==> src/rtl/itch_frame_router.sv <==
// itch_frame_router
//   Splits a raw TCP byte stream into SoupBinTCP-style frames (2-byte
//   big-endian length, then one ITCH message). It classifies each message by
//   its type byte against a NUM_CH-entry code table. Accepted messages are
//   forwarded on a shared byte bus with a start pulse and a one-hot channel
//   select. Unknown types are dropped. Bad lengths are flagged. Frame sync is
//   kept in every case.
//
// Optional feature macro: ITCH_STATS_EN
//   When defined, adds saturating 32-bit message, drop and error counters.
//
// Handshake: tcp_byte_valid_in qualifies tcp_payload_in for one cycle. There
//   is no backpressure. payload_valid_out qualifies payload_out for one cycle,
//   and the sink must take every qualified byte.
//
// Ports:
//   clk, rst_n          clock, synchronous active-low reset
//   tcp_payload_in      stream byte
//   tcp_byte_valid_in   byte qualifier
//   payload_out         registered message byte (length bytes stripped)
//   payload_valid_out   payload_out qualifier (accepted messages only)
//   start_flag          pulse with the type byte on payload_out
//   ch_sel              one-hot channel, held from type byte to last byte
//   msg_type_out        type byte of the current/last accepted message
//   msg_end_out         pulse with the last message byte
//   drop_out            pulse when the type byte matches no channel
//   len_err_out         pulse when the length is 0 or above MAX_LEN
//   fsm_state           debug view of the parser state
//   msg_count_out, drop_count_out, err_count_out  (ITCH_STATS_EN only)
module itch_frame_router #(
    parameter int NUM_CH = 4,
    // Channel i uses bits [8i+7:8i]. The default is A,F,E,X with A on channel 0 (LSB).
    parameter logic [NUM_CH*8-1:0] TYPE_CODES = {8'h58, 8'h45, 8'h46, 8'h41},
    parameter int MAX_LEN = 64,
    parameter int LEN_W = 16
) (
    input  logic              clk,
    input  logic              rst_n,
    input  logic [7:0]        tcp_payload_in,
    input  logic              tcp_byte_valid_in,
    output logic [7:0]        payload_out,
    output logic              payload_valid_out,
    output logic              start_flag,
    output logic [NUM_CH-1:0] ch_sel,
    output logic [7:0]        msg_type_out,
    output logic              msg_end_out,
    output logic              drop_out,
    output logic              len_err_out,
`ifdef ITCH_STATS_EN
    output logic [31:0]       msg_count_out,
    output logic [31:0]       drop_count_out,
    output logic [31:0]       err_count_out,
`endif
    output logic [2:0]        fsm_state
);

    typedef enum logic [2:0] {
        S_LEN_HI  = 3'd0,
        S_LEN_LO  = 3'd1,
        S_TYPE    = 3'd2,
        S_BODY    = 3'd3,
        S_DISCARD = 3'd4
    } state_t;

    state_t            state;
    logic [7:0]        len_hi;
    logic [LEN_W-1:0]  remaining;
    logic [15:0]       len_raw;
    logic              hit;
    logic [NUM_CH-1:0] hit_onehot;
    logic              last_byte;

    assign fsm_state = state;
    assign len_raw   = {len_hi, tcp_payload_in};
    assign last_byte = (remaining == LEN_W'(1));

    // Scanning from index 0 upward makes the lowest-index match win when codes repeat.
    always_comb begin
        hit        = 1'b0;
        hit_onehot = '0;
        for (int i = 0; i < NUM_CH; i++) begin
            if (!hit && tcp_payload_in == TYPE_CODES[8*i +: 8]) begin
                hit           = 1'b1;
                hit_onehot[i] = 1'b1;
            end
        end
    end

    always_ff @(posedge clk) begin
        if (!rst_n) begin
            state             <= S_LEN_HI;
            len_hi            <= '0;
            remaining         <= '0;
            payload_out       <= '0;
            payload_valid_out <= 1'b0;
            start_flag        <= 1'b0;
            ch_sel            <= '0;
            msg_type_out      <= '0;
            msg_end_out       <= 1'b0;
            drop_out          <= 1'b0;
            len_err_out       <= 1'b0;
        end else begin
            payload_valid_out <= 1'b0;
            start_flag        <= 1'b0;
            msg_end_out       <= 1'b0;
            drop_out          <= 1'b0;
            len_err_out       <= 1'b0;
            // The select lives through the last byte, then clears. A later
            // type byte in this block overrides the clear.
            if (msg_end_out) begin
                ch_sel <= '0;
            end
            if (tcp_byte_valid_in) begin
                case (state)
                    S_LEN_HI: begin
                        len_hi <= tcp_payload_in;
                        state  <= S_LEN_LO;
                    end
                    S_LEN_LO: begin
                        if (len_raw == 16'd0) begin
                            len_err_out <= 1'b1;
                            state       <= S_LEN_HI;
                        end else if (32'(len_raw) > MAX_LEN) begin
                            // Oversized frames are still consumed so the next length lines up.
                            len_err_out <= 1'b1;
                            remaining   <= LEN_W'(len_raw);
                            state       <= S_DISCARD;
                        end else begin
                            remaining <= LEN_W'(len_raw);
                            state     <= S_TYPE;
                        end
                    end
                    S_TYPE: begin
                        remaining <= remaining - LEN_W'(1);
                        if (hit) begin
                            ch_sel            <= hit_onehot;
                            msg_type_out      <= tcp_payload_in;
                            start_flag        <= 1'b1;
                            payload_out       <= tcp_payload_in;
                            payload_valid_out <= 1'b1;
                            msg_end_out       <= last_byte;
                            state             <= last_byte ? S_LEN_HI : S_BODY;
                        end else begin
                            drop_out <= 1'b1;
                            ch_sel   <= '0;
                            state    <= last_byte ? S_LEN_HI : S_DISCARD;
                        end
                    end
                    S_BODY: begin
                        remaining         <= remaining - LEN_W'(1);
                        payload_out       <= tcp_payload_in;
                        payload_valid_out <= 1'b1;
                        if (last_byte) begin
                            msg_end_out <= 1'b1;
                            state       <= S_LEN_HI;
                        end
                    end
                    S_DISCARD: begin
                        remaining <= remaining - LEN_W'(1);
                        if (last_byte) begin
                            state <= S_LEN_HI;
                        end
                    end
                    default: state <= S_LEN_HI;
                endcase
            end
        end
    end

`ifdef ITCH_STATS_EN
    // The counters follow the registered pulses and stick at all-ones.
    always_ff @(posedge clk) begin
        if (!rst_n) begin
            msg_count_out  <= '0;
            drop_count_out <= '0;
            err_count_out  <= '0;
        end else begin
            if (msg_end_out && msg_count_out != 32'hFFFF_FFFF) begin
                msg_count_out <= msg_count_out + 32'd1;
            end
            if (drop_out && drop_count_out != 32'hFFFF_FFFF) begin
                drop_count_out <= drop_count_out + 32'd1;
            end
            if (len_err_out && err_count_out != 32'hFFFF_FFFF) begin
                err_count_out <= err_count_out + 32'd1;
            end
        end
    end
`endif

endmodule

==> config.mk <==
export PLATFORM = asap7
export DESIGN_NAME = itch_frame_router
export DESIGN_NICKNAME = d
export VERILOG_FILES = /design/src/rtl/itch_frame_router.sv
export SDC_FILE = /design/constraint.sdc
export NUM_CORES = 1
export LEC_CHECK = 0
export BUFFER_PORTS_ARGS = -buffer_cell BUFx2_ASAP7_75t_R
export CAP_MARGIN = 20
export CORE_MARGIN = 2
export CORE_UTILIZATION = 40
export CORNER = BC
export CTS_BUF_LIST = BUFx16f_ASAP7_75t_R
export DETAILED_ROUTE_END_ITERATION = 7
export GPL_TIMING_DRIVEN = 1
export SYNTH_ARGS = -nofsm -noshare
export SYNTH_HDL_FRONTEND = slang
export SYNTH_SLANG_ARGS = --single-unit
==> constraint.sdc <==
# times in ps, capacitances in fF
create_clock -name clk -period 200 [get_ports clk]
set_input_delay 20 -clock clk [delete_from_list [all_inputs] [get_ports clk]]
set_output_delay 20 -clock clk [all_outputs]
set_load 1 [all_outputs]
==> results of run 1 <==
power by group:
| group | internal [mW] | total, mW | switching (mW) | leakage (nW) |
|---|---|---|---|---|
| logic | 0.614 | 1.21 | 0.596 | 24.9 |
| clock network | 0.231 | 0.379 | 0.148 | 1.70 |
| registers | 0.542 | 0.602 | 0.0605 | 8.52 |
worst max path at each step:
stage | slack (ps) | from | depth (start not counted) | endpoint
finish | 7 | fsm_state[0]$_SDFFE_PN0P_ | 6 | remaining[7]$_SDFFE_PN0P_
global route | 2 | remaining[7]$_SDFFE_PN0P_ | 5 | fsm_state[0]$_SDFFE_PN0P_
CTS | 8 | remaining[7]$_SDFFE_PN0P_ | 5 | fsm_state[0]$_SDFFE_PN0P_
detailed placement | 4 | remaining[7]$_SDFFE_PN0P_ | 5 | fsm_state[0]$_SDFFE_PN0P_
global placement | 4 | tcp_payload_in[4] | 6 | msg_end_out$_SDFF_PN0_
floorplan | -4 | remaining[0]$_SDFFE_PN0P_ | 8 | remaining[15]$_SDFFE_PN0P_
final cells by class:
type                       instances  area [µm²]  area share (%)
clock inverter                     2       0.117           0.221
clock buffer                       5        1.60            3.03
sequential                        52        15.2            28.7
multi-input combinational        217        23.9            45.2
inverter                          48        2.14            4.06
timing repair buffer              89        7.70            14.6
tap                               76        2.22            4.19
kinds of logic (layout without fill, tap and decap cells):
logic type	Yosys count	after routing	share of synthesized area, %
buffers and inverters	76	144	10.3
AOI/OAI and AO/OA	96	96	28.1
xor gates and xnor gates	1	1	0.368
DFF	52	52	34.8
and+or+nand+nor	120	120	26.4
flip-flops by register name (all words and copies together), names as in the netlist, 3 cells and up:
signal / count
len_hi: 8
payload_out: 8
remaining: 16
msg_type_out: 8
ch_sel: 4
fsm_state: 3
layer usage:
| layer | global-route usage [%] | share of wire [%] |
|---|---|---|
| M2 | 13.2 | 42 |
| M5 | 1.15 | 2.3 |
| M6 | 0 | 0 |
| M4 | 1.46 | 6.6 |
| M7 | 0 | 0 |
| M3 | 12.0 | 49 |
metrics by stage:
step | setup WS (ps) | power, mW | instance area (µm²)
global route | 2.18 | 2.25 | 52.9
detailed placement | 3.82 | 1.81 | 51.1
global placement | 3.74 | 1.81 | 51.1
finish | 6.61 | 2.19 | 52.9
floorplan | -4.10 | 1.58 | 43.6
CTS | 7.65 | 2.19 | 52.9
Yosys cell counts (8+ instances only):
| library cell | number |
|---|---|
| INVx1 | 47 |
| NAND2x1 | 14 |
| AO21x1 | 21 |
| NOR2x1 | 20 |
| AND4x1 | 18 |
| DFFHQNx1 | 52 |
| OA21x2 | 14 |
| AO32x1 | 9 |
| BUFx2 | 18 |
| AND5x1 | 8 |
| OA211x2 | 21 |
| AND3x1 | 19 |
| OR3x1 | 17 |
| AO211x2 | 8 |
| AND2x2 | 13 |
==> metrics.yaml, run 1 <==
cts_buffers: 5
via_count: 3447
end_kind: "flop"
gr-total-overflow: 0
fill_cells: 602
synthesis.area_um2: 43.6
start_util_pct: 41.0
wl_m2_um: 424
cts-htree-levels: 2
wl_m3_um: 504
clock_skew_ps: 3.60
num_io_pins: 39
layout_common_cells: "DFFHQNx1 (52), INVx1 (47), BUFx3 (43), BUFx2 (38)"
hold_violations: 0
cp_num_buf_inv: 2
r2r_slack_ps: 7
syn_inst: 345
portBuffers: 38
viasPerCell: 7.05
min_path_type: "input pin to flop"
fin_crit_sh_pct: 96.7
critPathRequiredTime_ps: 219
area.growth.synth_to_final_pct: 21.3
grt_max_degree: 45
slew_viol_final: 0
synth_ff_type: "DFFHQNx1"
drt_wl_total_mm: 1.02
clk_pin_slew_ps: 11
yosysSeqAreaShare_pct: 34.8
ys_ff_latch: 52
die_w_um: 14.4
drive_gt1_share_pct: 39.5
dpl.cell_count: 482
power.density_nw_per_um2: 41500
antenna_cells: 0
wl_m4_um: 67
fmax_mhz: 5170
hpwl_um: 783
async_flop_share_pct: 0
die_y_um: 14.4
final_common_cell: "DFFHQNx1"
cts_tree: "built"
status: "complete, no violations"
synth_cell_type_count: 35
cts_hold_buf: 0
clk_latency_ps: 34
grt_pass1_vias: 3143
postRouteAntennaNets: 0
min_to: "len_hi[2]$_SDFFE_PN0P_"
setup_viol_count_final: 0
ir_worst_vdd_uv: 11400
fin_setup_tns_ps: 0
crit_path_top_delay_cell: "DFFHQNx1"
startpoint_type: "flop"
ctsResizeCount: 0
clk_path_buf_depth: 2
slowest_delay_ps: 50
path_common_cell: "OR3x1"
synth_area_per_cell_um2: 0.126
worstPathMaxFanout: 9
rsz0062_at_grt: "no"
wl_per_cell_um: 2.09
r2r_end: "remaining[7]$_SDFFE_PN0P_"
ys_warn_count: 1
fin_crit_ps: 193
clkSinkCount: 52
synth_top_cell_by_area: "DFFHQNx1"
remaining_drc_errors: 0
power_leakage_nw: 35.2
reg2regPathDepth: 6
reg2reg_from: "fsm_state[0]$_SDFFE_PN0P_"
synth_area_leaders: "DFFHQNx1 (35%), OA211x2 (5.6%), INVx1 (4.7%)"
synth_top_area_share_pct: 34.8
dr.first_iter.drc_count: 65
fin_util_pct: 49.7
maxCapViolations: 0
drtPass1Iterations: 2
tightest_slew_ps: 112
final_nets: 424
track_usage_pct: 5.77
finalNonFillerCells: 489
min_from: "tcp_payload_in[2]"
maxSlewHeadroom_pct: 65.1
cp_top_family: "simple AND/OR/NAND/NOR gates"
whs_ps: 19.1
postCtsSetupBuffers: 0
arrival_ps: 212
core_area_um2: 106
syn_nets: 356
num_rows: 38
cp_cell_sequence: "BUFx3, OR3x1, BUFx6f, AND2x2, OR3x1, AOI221x1"
routabilityCongestion: 0.564
hold_depth: 2
cts-root-buf: "BUFx16f"
fp.dieArea_um2: 208
critPathKind: "flop to flop"
grt_pass1_wl_mm: 1.61
(Power assumes the default switching activity.)
==> run 2: changes to the inputs <==
--- a/config.mk
+++ b/config.mk
@@ -7,10 +7,11 @@
 export LEC_CHECK = 0
 export BUFFER_PORTS_ARGS = -buffer_cell BUFx2_ASAP7_75t_R
 export CAP_MARGIN = 20
+export CORE_ASPECT_RATIO = 0.9
 export CORE_MARGIN = 2
 export CORE_UTILIZATION = 40
 export CORNER = BC
-export CTS_BUF_LIST = BUFx16f_ASAP7_75t_R
+export CTS_BUF_LIST = BUFx4_ASAP7_75t_R BUFx8_ASAP7_75t_R BUFx16f_ASAP7_75t_R
 export DETAILED_ROUTE_END_ITERATION = 7
 export GPL_TIMING_DRIVEN = 1
 export SYNTH_ARGS = -nofsm -noshare
==> run 2 against run 1 <==
Against the previous run: global-route usage increased by 0.16 points; clock power fell by 45%; critical path depth is 1 lower; critical path type unchanged; combinational power about the same; sequential share of layout area is 0.44 points higher; critical endpoint is now fsm_state[0]$_SDFFE_PN0P_; register-to-register slack is essentially flat.
==> metrics.yaml, run 2 (synthesized netlist as in run 1, its figures left out) <==
preCtsSetupSlack_ps: 0.458  # -3.36 ps
cts-root-buf: "BUFx4"
setup_viol_count_final: 0  # unchanged
worstPathMaxFanout: 7  # -2
clkSinkCount: 52  # unchanged
cp-startpoint: "remaining[5]$_SDFFE_PN0P_"
via_count: 3516  # +2.0%
slew_viol_final: 0  # unchanged
ir_worst_vdd_uv: 17200  # +50%
remaining_drc_errors: 0  # unchanged
top_register: "remaining"
clk_pin_slew_ps: 22  # +10 ps
clock_skew_ps: 2.89  # -0.705 ps
start_util_pct: 41.1  # +0.14 points
dr.first_iter.drc_count: 71  # +9.2%
grt_pass1_vias: 3179  # +1.1%
tightest_slew_ps: 50.4  # -61.4 ps
cts_tree: "built"
antenna_cells: 0  # unchanged
grt_max_degree: 25  # -44%
dpl.cell_count: 479  # -0.62%
routabilityCongestion: 0.571  # +1.2%
crit_end: "fsm_state[0]$_SDFFE_PN0P_"
clk_path_buf_depth: 2  # unchanged
final_common_cell: "DFFHQNx1"
r2r_end: "fsm_state[0]$_SDFFE_PN0P_"
gr-total-overflow: 0  # unchanged
r2r_slack_ps: 6  # about the same
postRouteAntennaNets: 0  # unchanged
rsz0062_at_grt: "no"
die_y_um: 13.9  # -3.7%
drtPass1Iterations: 4  # +2
largest_reg_flops: 16  # unchanged
layout_common_cells: "DFFHQNx1 (52), INVx1 (47), BUFx3 (42), BUFx2 (39)"
fin_crit_ps: 194  # +0.590 ps
finalPower_mw: 2.03  # -7.4%
hpwl_um: 789  # +0.78%
end_kind: "flop"
portBuffers: 38  # unchanged
num_io_pins: 39  # unchanged
status: "complete, no violations"
hold_depth: 2  # unchanged
arrival_ps: 231  # +19 ps
drt_wl_total_mm: 1.02  # +0.29%
drive_gt1_share_pct: 40.1  # +0.68 points
hold_violations: 0  # unchanged
fin_crit_sh_pct: 97.0  # +0.30 points
min_path_type: "input pin to flop"
num_rows: 36  # -5.3%
reg2regPathDepth: 5  # -1
reg2reg_from: "remaining[5]$_SDFFE_PN0P_"
critPathRequiredTime_ps: 237  # +18 ps
area.growth.synth_to_final_pct: 19.4
startpoint_type: "flop"
fin_setup_tns_ps: 0  # unchanged
fmax_mhz: 5160  # -0.30%
power_leakage_nw: 34.3  # -2.5%
clk_latency_ps: 44  # +11 ps
wl_per_cell_um: 2.10  # +0.50%
die_w_um: 15.0  # +3.9%
track_usage_pct: 5.94  # +0.16 points
critPathKind: "flop to flop"
cts_buffers: 5  # unchanged
maxSlewHeadroom_pct: 84.2  # +19 points
power.density_nw_per_um2: 39000  # -5.9%
final_nets: 426  # +0.47%
postCtsSetupBuffers: 0  # unchanged
worst_slack_ps: 6.02  # -0.590 ps
finalNonFillerCells: 488  # -0.20%
cts-htree-levels: 2  # unchanged
grt_pass1_wl_mm: 1.64  # +2.1%
maxCapViolations: 0  # unchanged
viasPerCell: 7.20  # +2.2%
fp.dieArea_um2: 209  # about the same
core_area_um2: 106  # -0.33%
## run 2: worst min-delay path by stage
stage / slack, ps / to / from
6_report: 2 / len_err_out$_SDFF_PN0_ / tcp_byte_valid_in
5_1_grt: 0.8 / len_err_out$_SDFF_PN0_ / tcp_byte_valid_in
4_1_cts: 0.6 / len_err_out$_SDFF_PN0_ / tcp_byte_valid_in
3_5_place_dp: 40 / msg_type_out[0]$_SDFFE_PN0P_ / msg_type_out[0]$_SDFFE_PN0P_
3_3_place_gp: 41 / msg_type_out[0]$_SDFFE_PN0P_ / msg_type_out[0]$_SDFFE_PN0P_
2_1_floorplan: 31 / len_hi[1]$_SDFFE_PN0P_ / tcp_payload_in[1]
## run 2: repair_timing
item	in CTS	in global routing
resized for setup	0	1
hold endpoints to repair	3	0
setup endpoints to repair	0	7
hold buffers	1	0
## run 2: power by group
part / switching [mW] / internal (mW)
clock network: 0.130 / 0.0767
registers: 0.0559 / 0.536
logic: 0.602 / 0.630
total: 0.788 / 1.24
## run 2: layout make-up
type	count	area (µm²)
fillers	545	54.0
multi-input cells	217	23.9
flip-flops and latches	52	15.2
repair buffers	91	7.98
inverters	48	2.14
well taps	72	2.10
clock buffers	6	0.612
clock inverters	2	0.131
## run 2: through the flow
stage | hold slack, ps | area [µm²] | util [%]
global route | 0.813 | 52.1 | 49.1
floorplan | 31.1 | 43.6 | -
detailed placement | 40.0 | 51.2 | 48.3
CTS | 0.611 | 52.0 | 49.1
finish | 2.26 | 52.1 | 49.1
global placement | 40.7 | 51.2 | 48.3
## run 2: metal layers
metal / vias up / share of wire [%] / track usage [%] / routed length (µm)
M1: 1376 / - / - / -
M2: 1894 / 41 / 14.6 / 422
M3: 218 / 43 / 10.4 / 443
M4: 28 / 12 / 2.56 / 125
M5: 0 / 3.1 / 1.51 / 32
M6: 0 / 0 / 0 / 0
M7: - / 0 / 0 / 0
## run 2: critical path, cell delays in order, from the launching register on
cell	delay, ps
DFFHQNx1	45
AND4x2	36
AND5x1	32
AO32x1	31
OA21x2	21
OA31x2	20
==> run 3: changes to the inputs <==
--- a/config.mk
+++ b/config.mk
@@ -7,7 +7,7 @@
 export LEC_CHECK = 0
 export BUFFER_PORTS_ARGS = -buffer_cell BUFx2_ASAP7_75t_R
 export CAP_MARGIN = 20
-export CORE_ASPECT_RATIO = 0.9
+export CORE_ASPECT_RATIO = 0.6
 export CORE_MARGIN = 2
 export CORE_UTILIZATION = 40
 export CORNER = BC
==> run 3 against run 2 <==
Against the previous run: sequential power barely moved; critical path type unchanged; first-iteration DRC count up 31%; non-clock buffer count increased by 3; final cell count is 2.3% lower; total power grew 0.61%; combinational power is essentially flat; cell area fell by 0.45%; clock power rose by 4%; flip-flop and latch count is the same; sequential share of layout area rose by 0.13 points; via count rose by 2.2%; core utilization up 0.32 points; largest power group unchanged; largest cell class unchanged.
==> metrics.yaml, run 3 (synthesized netlist as in run 1, its figures left out) <==
min_path_type: "input pin to flop"
end_kind: "flop"
slew_viol_final: 0  # unchanged
power.density_nw_per_um2: 39400  # +1.1%
via_count: 3593  # +2.2%
finalPower_mw: 2.04  # +0.61%
final_common_cell: "DFFHQNx1"
layout_common_cells: "DFFHQNx1 (52), INVx1 (47), BUFx3 (46), BUFx2 (40)"
num_io_pins: 39  # unchanged
fp.dieArea_um2: 211  # +1.3%
clk_pin_slew_ps: 22  # about the same
design_area_um2: 51.8  # -0.45%
clk_latency_ps: 45  # about the same
die_w_um: 17.5  # +16%
power_frac_seq_pct: 29.1  # about the same
whs_ps: 2.06  # -0.193 ps
drtPass1Iterations: 4  # unchanged
drive_gt1_share_pct: 40.3  # +0.19 points
top_register: "remaining"
antenna_cells: 0  # unchanged
fin_crit_sh_pct: 97.1  # about the same
setup_viol_count_final: 0  # unchanged
pwr-share-comb_pct: 60.3  # -0.3 points
clkSinkCount: 52  # unchanged
cts-htree-levels: 2  # unchanged
grt_max_degree: 25  # unchanged
wl_m4_um: 137  # +9.6%
final_nets: 429  # +0.70%
hpwl_um: 865  # +9.5%
arrival_ps: 226  # -5 ps
hold_violations: 0  # unchanged
dr.first_iter.drc_count: 93  # +31%
routabilityCongestion: 0.587  # +2.9%
critPathRequiredTime_ps: 232  # -5 ps
wl_per_cell_um: 2.25  # +7.2%
maxCapViolations: 0  # unchanged
tightest_slew_ps: 77.6  # +27.2 ps
wl_m3_um: 411  # -7.2%
place_area_um2: 50.9  # -0.68%
cts_buffers: 5  # unchanged
grt_pass1_vias: 3089  # -2.8%
switching_share_pct: 38.9  # +0.11 points
portBuffers: 38  # unchanged
largest_reg_flops: 16  # unchanged
pwr-share-clk_pct: 10.6  # +0.4 points
p_switching_uw: 795  # +0.90%
worstPathMaxFanout: 12  # +5
postCtsSetupBuffers: 0  # unchanged
num_rows: 29  # -19%
rsz0062_at_grt: "no"
gr-total-overflow: 0  # unchanged
cts-root-buf: "BUFx4"
power_leakage_nw: 34.3  # about the same
reg2reg_from: "fsm_state[0]$_SDFFE_PN0P_"
remaining_drc_errors: 0  # unchanged
wl_m2_um: 499  # +18%
cp-startpoint: "fsm_state[0]$_SDFFE_PN0P_"
start_util_pct: 41.6  # +0.46 points
worst_slack_ps: 5.84  # -0.183 ps
cts_tree: "built"
core_area_um2: 105  # -1.1%
fmax_mhz: 5150  # about the same
intPower_mw: 1.25  # +0.42%
track_usage_pct: 6.07  # +0.14 points
postRouteAntennaNets: 0  # unchanged
clk_path_buf_depth: 2  # unchanged
drt_wl_total_mm: 1.07  # +4.8%
grt_pass1_wl_mm: 1.65  # +0.79%
status: "complete, no violations"
clock_skew_ps: 3.16  # +0.269 ps
area.growth.synth_to_final_pct: 18.9
critPathKind: "flop to flop"
ir_worst_vdd_uv: 9630  # -44%
min_from: "rst_n"
preCtsSetupSlack_ps: 3.70  # +3.24 ps
maxSlewHeadroom_pct: 75.8  # -8.5 points
die_y_um: 12.1  # -13%
fin_crit_ps: 194  # +0.183 ps
viasPerCell: 7.53  # +4.5%
startpoint_type: "flop"
==> run 3: changes by cell type in the layout (fill, tap and decap cells not counted) <==
cell    delta
BUFx3      +4
BUFx6f     -2
AND4x1     +1
AND4x2     -1
BUFx2      +1
BUFx4      -1
BUFx8      +1
INVx2      +1
INVx3      -1
==> run 3: final cells by class <==
class / instances / area (µm²)
clock buffer: 6 / 0.685
clock inverter: 2 / 0.117
fill: 547 / 53.0
inverter: 48 / 2.14
multi-input combinational: 217 / 23.9
sequential: 52 / 15.2
tap: 58 / 1.69
timing repair buffer: 94 / 8.11
==> run 3: critical path, cell delays in order (launching register included) <==
cell	delay, ps
DFFHQNx1	56
BUFx3	23
OR3x1	28
BUFx6f	20
AND2x2	17
OR3x1	23
AOI221x1	12
==> run 3: worst paths after layout <==
path / endpoint / slack [ps] / cells past startpoint
setup / recovery: remaining[7]$_SDFFE_PN0P_ / 6 / 6
hold / removal: remaining[6]$_SDFFE_PN0P_ / 2 / 3
hold reg to reg: msg_type_out[1]$_SDFFE_PN0P_ / 41 / 1
setup reg to reg: remaining[7]$_SDFFE_PN0P_ / 6 / 6
==> run 3: power by group through the flow <==
stage	Sequential [mW]	Combinational [mW]	Clock [mW]
finish	0.595	1.23	0.216
global route	0.599	1.28	0.228
CTS	0.595	1.23	0.217
detailed placement	0.612	1.22	0
global placement	0.613	1.22	0
floorplan	0.623	0.957	0
==> run 3: metal layers <==
layer	vias up	global-route usage [%]	share of wire [%]
M2	1943	17.1	47
M6	0	0	0
M4	27	2.52	13
M1	1382	-	-
M3	241	9.17	38
M5	0	1.09	2.2
M7	-	0	0
==> run 3: per-stage QoR <==
| step | utilization, % | std cells | TNS, ps |
|---|---|---|---|
| floorplan | - | 345 | -4.10 |
| global placement | 48.5 | 467 | 0 |
| detailed placement | 48.5 | 467 | 0 |
| CTS | 49.4 | 477 | 0 |
| global route | 49.4 | 477 | 0 |
| finish | 49.4 | 477 | 0 |
==> run 3: repair_timing <==
action | 4_1_cts | 5_1_grt
resized for setup | 0 | 0
hold buffers | 2 | 0
hold endpoints to repair | 2 | 0
